`config.mk`:
```
export PLATFORM = asap7
export DESIGN_NAME = ram_arbiter
export DESIGN_NICKNAME = d
export VERILOG_FILES = /design/src/rtl/vec_mem_pkg.sv /design/src/rtl/ram_arb_pick.sv /design/src/rtl/ram_arbiter.sv
export SDC_FILE = /design/constraint.sdc
export NUM_CORES = 1
export LEC_CHECK = 0
export ABC_CLOCK_PERIOD_IN_PS = 160
export BUFFER_PORTS_ARGS = -buffer_cell BUFx2_ASAP7_75t_R
export CAP_MARGIN = 25
export CORE_MARGIN = 1
export CORE_UTILIZATION = 45
export CORNER = BC
export CTS_BUF_LIST = BUFx16f_ASAP7_75t_R
export CTS_CLUSTER_DIAMETER = 20
export DETAILED_ROUTE_END_ITERATION = 6
export PLACE_DENSITY = 0.83
export SLEW_MARGIN = 10
export SYNTH_ARGS = -nofsm -noshare
export SYNTH_HDL_FRONTEND = slang
export SYNTH_SLANG_ARGS = --single-unit
```
`constraint.sdc`:
```
# times in ps, capacitances in fF
create_clock -name clk_sys -period 160 [get_ports clk_sys]
set_clock_uncertainty 15 [all_clocks]
set_input_delay 32 -clock clk_sys [delete_from_list [all_inputs] [get_ports clk_sys]]
set_output_delay 32 -clock clk_sys [all_outputs]
set_load 2 [all_outputs]
```
`src/rtl/vec_mem_pkg.sv`:
```
// Shared types and defaults for the SDRAM byte-port arbiter.
package vec_mem_pkg;

  typedef enum logic [1:0] {
    GNT_NONE = 2'd0,
    GNT_DL   = 2'd1,
    GNT_FDD  = 2'd2,
    GNT_CPU  = 2'd3
  } grant_t;

  typedef enum logic [1:0] {IDLE, ISSUE, WAIT, ACK} arb_state_t;

  localparam int TIMEOUT_DEF   = 64;
  localparam int AGE_LIMIT_DEF = 4;

  // Bit positions in the request vector handed to the picker.
  localparam int REQ_DL  = 0;
  localparam int REQ_FDD = 1;
  localparam int REQ_CPU = 2;

endpackage

```
`src/rtl/ram_arb_pick.sv`:
```
// Combinational priority picker: dl > fdd > cpu, dl only while dl_active,
// cpu first when the age override is raised.
module ram_arb_pick
  import vec_mem_pkg::*;
(
  input  logic [2:0] req,
  input  logic       dl_active,
  input  logic       age_override,
  output grant_t     pick
);

  always_comb begin
    pick = GNT_NONE;
    if (dl_active) begin
      if (req[REQ_DL]) pick = GNT_DL;
    end else if (age_override && req[REQ_CPU]) pick = GNT_CPU;
    else if (req[REQ_DL])  pick = GNT_DL;
    else if (req[REQ_FDD]) pick = GNT_FDD;
    else if (req[REQ_CPU]) pick = GNT_CPU;
  end

endmodule

```
`src/rtl/ram_arbiter.sv`:
```
// Single-port SDRAM byte arbiter for loader / FDD / CPU, one access in flight.
// Optional CPU anti-starvation aging: define RAM_ARBITER_CPU_AGING_EN.
module ram_arbiter
  import vec_mem_pkg::*;
#(
  parameter int AW        = 25,
  parameter int TIMEOUT   = TIMEOUT_DEF,
  parameter int AGE_LIMIT = AGE_LIMIT_DEF
) (
  input  logic          clk_sys,
  input  logic          reset,
  input  logic          dl_req,
  input  logic [AW-1:0] dl_addr,
  input  logic [7:0]    dl_data,
  output logic          dl_ack,
  input  logic          dl_active,
  input  logic          fdd_req,
  input  logic [20:0]   fdd_addr,
  output logic          fdd_ack,
  input  logic          cpu_req,
  input  logic          cpu_we,
  input  logic [19:0]   cpu_addr,
  input  logic [7:0]    cpu_din,
  output logic          cpu_ack,
  output logic [7:0]    rd_data,
  output logic          mem_req,
  output logic          mem_we,
  output logic [AW-1:0] mem_addr,
  output logic [7:0]    mem_din,
  input  logic [7:0]    mem_dout,
  input  logic          mem_ack,
  output grant_t        grant,
  output logic          timeout_err
);

  localparam int CW = $clog2(TIMEOUT + 1);

  if (AGE_LIMIT < 1 || AGE_LIMIT > 7) begin : g_bad_age
    $error("AGE_LIMIT must fit the 3-bit age counter");
  end

  arb_state_t    state, state_nxt;
  logic [CW-1:0] wait_cnt;
  grant_t        pick;
  logic          age_override;
  logic          expired;

  ram_arb_pick u_pick (
    .req          ({cpu_req, fdd_req, dl_req}),
    .dl_active    (dl_active),
    .age_override (age_override),
    .pick         (pick)
  );

`ifdef RAM_ARBITER_CPU_AGING_EN
  logic [2:0] age;

  always_ff @(posedge clk_sys) begin
    if (reset || !cpu_req) age <= '0;
    else if (state == IDLE && pick != GNT_NONE) begin
      if (pick == GNT_CPU)  age <= '0;
      else if (age != 3'd7) age <= age + 3'd1;
    end
  end

  assign age_override = (int'(age) >= AGE_LIMIT);
`else
  assign age_override = 1'b0;
`endif

  // Counter starts at 0 on the first WAIT cycle; expiry lands TIMEOUT+2 after mem_req.
  assign expired = (wait_cnt == CW'(TIMEOUT));

  always_ff @(posedge clk_sys) begin
    if (reset) state <= IDLE;
    else       state <= state_nxt;
  end

  always_comb begin
    state_nxt = state;
    case (state)
      IDLE:    if (pick != GNT_NONE) state_nxt = ISSUE;
      ISSUE:   state_nxt = WAIT;
      WAIT:    if (mem_ack || expired) state_nxt = ACK;
      ACK:     state_nxt = IDLE;
      default: state_nxt = IDLE;
    endcase
  end

  always_ff @(posedge clk_sys) begin
    if (reset) begin
      grant       <= GNT_NONE;
      mem_addr    <= '0;
      mem_we      <= 1'b0;
      mem_din     <= '0;
      rd_data     <= 8'hFF;
      timeout_err <= 1'b0;
      wait_cnt    <= '0;
    end else begin
      case (state)
        IDLE: if (pick != GNT_NONE) begin
          grant <= pick;
          case (pick)
            GNT_DL: begin
              mem_addr <= dl_addr;
              mem_we   <= 1'b1;
              mem_din  <= dl_data;
            end
            GNT_FDD: begin
              mem_addr <= AW'(fdd_addr);
              mem_we   <= 1'b0;
              mem_din  <= '0;
            end
            default: begin
              mem_addr <= AW'(cpu_addr);
              mem_we   <= cpu_we;
              mem_din  <= cpu_din;
            end
          endcase
        end
        ISSUE: wait_cnt <= '0;
        WAIT: begin
          wait_cnt <= wait_cnt + CW'(1);
          if (mem_ack) begin
            if (!mem_we) rd_data <= mem_dout;
          end else if (expired) begin
            timeout_err <= 1'b1;
            if (!mem_we) rd_data <= 8'hFF;
          end
        end
        ACK:     grant <= GNT_NONE;
        default: ;
      endcase
    end
  end

  assign mem_req = (state == ISSUE);
  assign dl_ack  = (state == ACK) && (grant == GNT_DL);
  assign fdd_ack = (state == ACK) && (grant == GNT_FDD);
  assign cpu_ack = (state == ACK) && (grant == GNT_CPU);

endmodule

```
# [Word level (Yosys, flattened, before mapping)]
# Cells that the tools add are included.
# W data, S select, Z words.
[classes] n_addsub=1 eq_ne=13 mux=18 n_bitwise=1 n_reduce_logical=14
[op_table] op="$pmux W25 S2" n=1
[op_table] op="$mux W8" n=4
[op_table] op="$pmux W8 S2" n=1
[op_table] op="$mux W2" n=7
[op_table] op="$pmux W7 S2" n=1
[op_table] op="$eq A2 B2 Y1 const B" n=5
[op_table] op="$ne A2 B2 Y1 const B" n=4
[op_table] op="$pmux W2 S4" n=1
[op_table] op="$reduce_bool A2 Y1" n=4
[op_table] op="$add A7 B1 Y7 const B" n=1
[op_table] op="$eq A7 B7 Y1 const B" n=1
[op_table] op="$eq A2 B1 Y1 const B" n=3
[op_table] op="$reduce_and A2 Y1" n=3
[op_table] op="$pmux W2 S2" n=1
[op_table] op="$reduce_and A4 Y1" n=1
[op_table] op="$logic_and A1 B1 Y1" n=3
[op_table] op="$reduce_and A3 Y1" n=1
[op_table] op="$logic_not A2 Y1" n=1
[op_table] op="$pmux W1 S2" n=1
[op_table] op="$logic_or A1 B1 Y1" n=1
[op_table] op="$mux W1" n=1
[op_table] op="$not A1 Y1" n=1
[totals] reg_bits=54 inputBits=98 out_inout_bits=49 elab_cells=55

# [Longest topological paths before layout]
# Gate-level depths: netlist of run 1.
[depth] depth_word=7 ltp_mapped=6 mapped_depth_nobuf=4

# [By module]
# Synthesis of run 1 repeated with hierarchy kept, for this count alone.
[hier_totals] cells_unflattened=389 area_unflattened_um2=47.166
[by_module_without_submodules] module="ram_arbiter" n_inst=1 cells_per_inst=381 area_each_um2=46.525 seq_area_each_um2=15.746
[by_module_without_submodules] module="ram_arb_pick" n_inst=1 cells_per_inst=8 area_each_um2=0.642 seq_area_each_um2=0.000

# [Worst setup path before layout of run 1]
# No wires, ideal clock.
[synth_timing] path_kind="reg-to-reg" start="reg state[0]" end="reg mem_addr[10]" setup_ps=15.1 arrival_time_ps=145.4 required_ps=129.9 slack_ps=-15.4 path_stages_with_launch=6 n_path_buf=1 period_less_slack_ps=175.4 path_cell_list="DFFHQNx1 NAND2x1 AO211x2 BUFx2 AND2x2 OA21x2"
[synth_between] elab_chain_cells=2
[synth_rtl] element="start, declared" line="ram_arbiter.sv:42" source="arb_state_t state, state_nxt;"
[synth_rtl] element="start signal, assigned" line="ram_arbiter.sv:76" source="else state <= state_nxt;"
[synth_rtl] element="$logic_not A2 Y1" line="ram_arbiter.sv:100" source="case (state)"
[synth_rtl] element="$reduce_and A2 Y1 (no line)"
[synth_rtl] element="end signal, assigned" line="ram_arbiter.sv:105" source="mem_addr <= dl_addr;"
[synth_rtl] element="end signal, assigned" line="ram_arbiter.sv:110" source="mem_addr <= AW'(fdd_addr);"
[synth_rtl] element="end signal, assigned" line="ram_arbiter.sv:115" source="mem_addr <= AW'(cpu_addr);"
[synth_rtl] element="end, declared" line="ram_arbiter.sv:28" source="output logic [AW-1:0] mem_addr,"
# No other way between the ends.
# A chain may end at the register's enable or synchronous reset.

# [Worst setup path after layout of run 1]
[layout_timing] start="reg state[1]" end="out fdd_ack"
[layout_between] elab_chain_cells=2
[layout_rtl] element="$eq A2 B2 Y1" line="ram_arbiter.sv:139" source="assign fdd_ack = (state == ACK) && (grant == GNT_FDD);"
[layout_rtl] element="$logic_and A1 B1 Y1" line="ram_arbiter.sv:139"
[layout_rtl] element="end, declared" line="ram_arbiter.sv:19" source="output logic fdd_ack,"
# No other way between the ends.

==> summary.txt, run 1 <==
Outcome
  – Outcome: finished, violations left
  – Violations in the final reports: setup timing

Timing
  – Setup TNS: -648 ps
  – Rel. slew slack: 0.832
  – Final Max Slew Viols: 0
  – Finish-stage setup viols: 56
  – Min Clock Period, post-route: 194 ps
  – Tightest Pin Transition: 53.7 ps
  – RSZ-0062 raised after global routing: true
  – Final worst slack: -34.1 ps
  – Fin Hold WS: 5.94 ps
  – Hold Vio Cnt, Final: 0
  – Tcrit/Tclk final: 1.21
  – Max frequency: between 5000 and 6000 MHz

Power and ir drop
  – P_leak: 49.2 nW
  – Worst vdd ir: roughly 0.010 V
  – Power Dens Cells: between 20000 and 25000 nW/µm²
  – Total power: 1.73 mW

Floorplanning
  – Top Ports: 147
  – Die Area: between 100 and 150 µm²
  – Die height: 12.2 µm
  – Initial Util: 0.462
  – Die X: 12.2 µm
  – # rows: 37
  – Core ar.: roughly 100 µm²

Clock network
  – Worst skew pair latency: 33 ps
  – Hold-fix buffers, CTS: 0
  – CTS Buf Count: 5
  – CTS Root Cell: BUFx16f
  – Clock buffer depth: 2
  – Number of H-tree levels: 2
  – CTS tree: built
  – # clock sinks: 54
  – CTS clk-pin slew, worst paths: 10 ps

Yosys
  – Most used DFF post-synth: DFFHQNx1
  – Post-synth top area share: 0.336
  – Netlist cell types: 27
  – Area leader, netlist: DFFHQNx1
  – Ys Warns: 1
  – Synthesized area: ~47 µm²
  – Yosys reg bits: 54
  – Net Count, Synth: 497
  – Mean Syn Cell Area: 0.117 µm²
  – Ranking of synthesized cells by area: DFFHQNx1 (34%), OA21x2 (12%), OA211x2 (8.0%)
  – Syn Inst Count: 399
  – Seq/Total Area, Yosys: 0.336
  – Ys async rst share: 0

Routing
  – Drt wl/cell: 1.93 µm
  – M4 wire length: approximately 160 µm
  – Routed wl M3: 616 µm
  – Vias per cell: 6.72
  – Final WL: 1280 µm
  – M2 Wirelength: 440 µm
  – # DRC: 0
  – Total number of vias: around 4400
  – First DRT Iteration DRCs: 79
  – Initial DRT Pass Iterations: 4
  – Post-route ant nets: 0

Layout
  – Final Util: 0.696
  – Most common cell after layout, fill and taps aside: BUFx2
  – Share of cells above drive strength 1: 0.634
  – Synth-to-layout area growth: 50.6%
  – Final nets: 684
  – FILL cells: 500
  – Most frequent cells in the layout: BUFx2 (141), INVx1 (66), OA21x2 (55), DFFHQNx1 (53), BUFx3 (39)
  – N_diodes: 0

Worst setup path
  – Most common cell on crit path: BUFx3
  – Critical-path cell list: BUFx3, BUFx6f, NOR2x2, AND3x1, BUFx3
  – Critical path class: flop to primary output
  – Slowest cell on crit path: DFFHQNx1
  – Origin of the critical flop-to-flop path: state[1]
  – Crit path arrival time: approximately 150 ps
  – Flop-to-flop setup slack: -21 ps
  – WP data required: about 110 ps
  – Setup crit start: state[1]
  – Crit path largest cell delay: 39 ps
  – Worst Setup End Kind: primary output
  – Worst setup SP type: flop
  – Max FO, Critical Path: 3

Global route
  – Pin count of the biggest net entering global routing: 29
  – Global-route usage over all layers: 0.102
  – Grt ovf: 0
  – First-pass GRT wire length: 2010 µm
  – Vias in the first global route: 4407

Placement
  – IO buf count: between 100 and 150
  – GPL Wtd Cong: 0.553
  – Hpwl dp: 936 µm

Flow run
  – Max cap viols: 0

Min path
  – HP Start: dl_addr[21]
  – HP Class: input port to flop
## kinds of logic (layout without fill, tap and decap cells)
group	Yosys count	after routing	share of synthesized area
AND/OR/NAND/NOR	94	94	0.192
flip-flops	54	54	0.336
XOR/XNOR	1	1	0.00342
buffers and inverters	101	289	0.120
AO/OA/AOI/OAI	149	149	0.348
## synthesized netlist by cell type, types with 4 or more instances
cell type / count
AND2x2: 32
AND3x1: 6
AND4x1: 7
AND5x1: 10
AO21x1: 21
AO32x1: 22
AOI211x1: 4
AOI21x1: 6
BUFx2: 27
DFFHQNx1: 54
INVx1: 68
NAND2x1: 8
NOR2x1: 9
OA211x2: 32
OA21x2: 55
OAI21x1: 8
OR2x2: 9
OR3x1: 7
## final cells by class
| class | instances | area (µm²) | share of cell area |
|---|---|---|---|
| multi-input combinational | 244 | 28.8 | 0.407 |
| clock buffer | 5 | 1.60 | 0.0227 |
| inverter | 68 | 3.06 | 0.0434 |
| timing repair buffer | 213 | 19.1 | 0.270 |
| tap | 74 | 2.16 | 0.0306 |
| sequential | 54 | 15.8 | 0.223 |
| clock inverter | 3 | 0.175 | 0.00248 |
## critical path: cells and delay by family (launching register included)
kind / cells / cell delay (ps)
buffers and inverters: 3 / 47
DFF: 1 / 39
and+or+nand+nor: 2 / 26
## path summary, 6_finish.rpt
| kind | depth (start not counted) | endpoint |
|---|---|---|
| worst max-delay path | 5 | fdd_ack |
| worst min-delay path | 3 | mem_addr[21] |
| worst max register to register | 7 | grant[0] |
| worst min register to register | 1 | timeout_err |
## per-layer routing
metal,share of wire,vias up,GRT usage
M4,0.13,73,0.0513
M2,0.34,2281,0.212
M7,0,-,0
M6,0,0,0
M3,0.48,325,0.208
M5,0.046,0,0.0285
M1,-,1765,-
## registers in the layout, summed over array words and instances (netlist names)
register     count
state            2
wait_cnt         7
timeout_err      1
mem_din          8
mem_we           1
rd_data          8
grant            2
mem_addr        25
## per-stage QoR
step | instance area [µm²] | cells | setup slack, ps
final | 70.6 | 661 | -34.1
after global routing | 70.6 | 661 | -36.2
after CTS | 69.6 | 660 | -32.0
after detailed placement | 62.2 | 633 | -35.5
after global placement | 62.2 | 633 | -32.1
after floorplan | 47.4 | 399 | -7.41
## power breakdown
group,switching (mW),leakage [nW],internal (mW),total (mW)
Sequential,0.0192,8.52,0.581,0.601
Clock,0.196,1.73,0.291,0.486
Combinational,0.279,39.0,0.365,0.645
Total,0.494,49.2,1.24,1.73
## repair_timing
item	4_1_cts	5_1_grt
cloned	6	0
endpoints found under the hold margin	0	0
resized for setup	70	19
setup buffers	13	4
pin swaps	38	21
endpoints found under the setup margin	46	60
Power figures use the tool's default switching activity.
==> run 2: changes to the inputs <==
--- a/config.mk
+++ b/config.mk
@@ -11,10 +11,10 @@
 export CORE_MARGIN = 1
 export CORE_UTILIZATION = 45
 export CORNER = BC
-export CTS_BUF_LIST = BUFx16f_ASAP7_75t_R
 export CTS_CLUSTER_DIAMETER = 20
 export DETAILED_ROUTE_END_ITERATION = 6
 export PLACE_DENSITY = 0.83
+export REMOVE_ABC_BUFFERS = 1
 export SLEW_MARGIN = 10
 export SYNTH_ARGS = -nofsm -noshare
 export SYNTH_HDL_FRONTEND = slang
==> run 2 against run 1 <==
  * The flow still finishes with violations (setup timing)
  * Clock power fell by 43%
  * Critical path depth shrank 1
  * Combinational power rose by 0.8%
  * Global-route usage up 0.17 points
  * Power fell by 12%
  * Register-to-register slack got worse by 23 ps
  * Fmax shrank 7.7%
  * Critical endpoint is now cpu_ack
  * Highest routed layer unchanged
==> summary.txt, run 2 (synthesized netlist as in run 1, its figures left out) <==
Clock network
  – CTS tree: built
  – CTS Buf Count: 5
  – CTS clk-pin slew, worst paths: approximately 39 ps
  – Number of H-tree levels: 2
  – Clock buffer depth: 2
  – # clock sinks: 54
  – Worst skew pair latency: 46 ps
  – CTS Root Cell: BUFx2

Layout
  – Most common cell after layout, fill and taps aside: BUFx2
  – Most frequent cells in the layout: BUFx2 (109), BUFx3 (101), INVx1 (63), OA21x2 (55), DFFHQNx1 (52)
  – Max reg flops: 25
  – FILL cells: 509
  – Largest Register: mem_addr
  – N_diodes: 0
  – Share of cells above drive strength 1: 0.640
  – Fin area: 69.3 µm²
  – Top flop regs: mem_addr: 25 flops, mem_din: 8 flops, rd_data: 8 flops
  – Final nets: 702
  – Synth-to-layout area growth: 47.9%

Worst setup path
  – Worst setup SP type: flop
  – Critical path class: flop to primary output
  – Worst Setup End Kind: primary output
  – Max FO, Critical Path: 8
  – Crit path arrival time: between 150 and 200 ps
  – WP data required: roughly 110 ps

Floorplanning
  – Die X: between 10 and 15 µm
  – Die height: 12.2 µm
  – Initial Util: 0.462
  – # rows: 37
  – Top Ports: 147
  – Die Area: 149 µm²
  – Core ar.: 101 µm²

Timing
  – Tcrit/Tclk final: 1.31
  – Min Clock Period, post-route: 210 ps
  – Finish-stage setup viols: 63
  – Rel. slew slack: 0.833
  – Fin Hold WS: 3.63 ps
  – Tightest Pin Transition: 53.4 ps
  – Hold Vio Cnt, Final: 0
  – Final Max Slew Viols: 0
  – Max frequency: 4760 MHz
  – Setup TNS: -2009 ps
  – Final worst slack: -50.3 ps
  – RSZ-0062 raised after global routing: true

Placement
  – Hpwl dp: 951 µm
  – Placed inst area: 61.1 µm²
  – IO buf count: around 150
  – GPL Wtd Cong: 0.572
  – Worst slack, placed: -35.0 ps

Power and ir drop
  – Power Dens Cells: 22000 nW/µm²
  – P_leak: around 50 nW
  – Worst vdd ir: 0.00648 V
  – Total power: 1.52 mW

Outcome
  – Violations in the final reports: setup timing
  – Outcome: finished, violations left

Global route
  – First-pass GRT wire length: between 2000 and 2500 µm
  – Grt ovf: 0
  – Vias in the first global route: between 4000 and 5000
  – Global-route usage over all layers: 0.104
  – Pin count of the biggest net entering global routing: 32

Routing
  – Total number of vias: 4550
  – Initial DRT Pass Iterations: 4
  – M4 wire length: 195 µm
  – Vias per cell: 6.70
  – Final WL: between 1000 and 1500 µm
  – First DRT Iteration DRCs: 132
  – M2 Wirelength: approximately 450 µm
  – Drt wl/cell: 1.94 µm
  – Post-route ant nets: 0
  – Routed wl M3: slightly above 600 µm
  – # DRC: 0

Min path
  – HP Class: input port to flop

Flow run
  – Max cap viols: 0
-- run 2: cell types whose count changed in the layout (fill, tap and decap cells not counted), moves of 5 or more --
cell,previous run,this run
AND5x1,0,6
AND2x4,19,7
AND5x2,10,4
BUFx3,39,101
BUFx2,141,109
BUFx6f,28,21
AND2x2,13,25
BUFx16f,5,0
-- run 2: per-stage QoR --
step	util	instances
2_1_floorplan	-	366
3_3_place_gp	0.602	626
3_5_place_dp	0.602	626
4_1_cts	0.657	663
5_1_grt	0.684	679
6_report	0.684	679
-- run 2: path summary, 6_finish.rpt --
| kind | start | end | slack, ps | cells past startpoint |
|---|---|---|---|---|
| setup / recovery | state[1] | cpu_ack | -50 | 4 |
| hold / removal | dl_addr[22] | mem_addr[22] | 4 | 4 |
| setup reg to reg | state[0] | mem_addr[6] | -44 | 8 |
| hold reg to reg | timeout_err | timeout_err | 34 | 2 |
-- run 2: layout make-up --
cell class / count / area [µm²] / share of cell area
clock inverter: 2 / 0.190 / 0.00273
tap: 74 / 2.16 / 0.0311
multi-input combinational: 244 / 26.9 / 0.388
sequential: 54 / 15.8 / 0.228
timing repair buffer: 231 / 20.6 / 0.298
clock buffer: 6 / 0.598 / 0.00862
inverter: 68 / 3.08 / 0.0444
-- run 2: worst max-delay path: stages (launching register included) --
cell      delay (ps)
DFFHQNx2          51
BUFx6f            18
OR4x1             27
INVx1              7
BUFx3             13
-- run 2: power by group --
part | switching [mW] | total, mW | internal, mW
Clock | 0.179 | 0.276 | 0.0968
Sequential | 0.0197 | 0.598 | 0.578
Combinational | 0.273 | 0.650 | 0.378
-- run 2: metal layers --
metal	track usage	share of wire	vias to the layer above
M2	0.215	0.34	2333
M1	-	-	1801
M5	0.0321	0.045	0
M7	0	0	-
M3	0.202	0.46	346
M4	0.0626	0.15	70
M6	0	0	0
-- run 2: timing repair --
item | in CTS | in global routing
setup buffers | 17 | 19
setup endpoints to repair | 72 | 103
gates resized for setup | 68 | 42
hold endpoints to repair | 10 | 0
gates cloned | 6 | 0
hold buffers | 6 | 0
pin swaps | 26 | 23
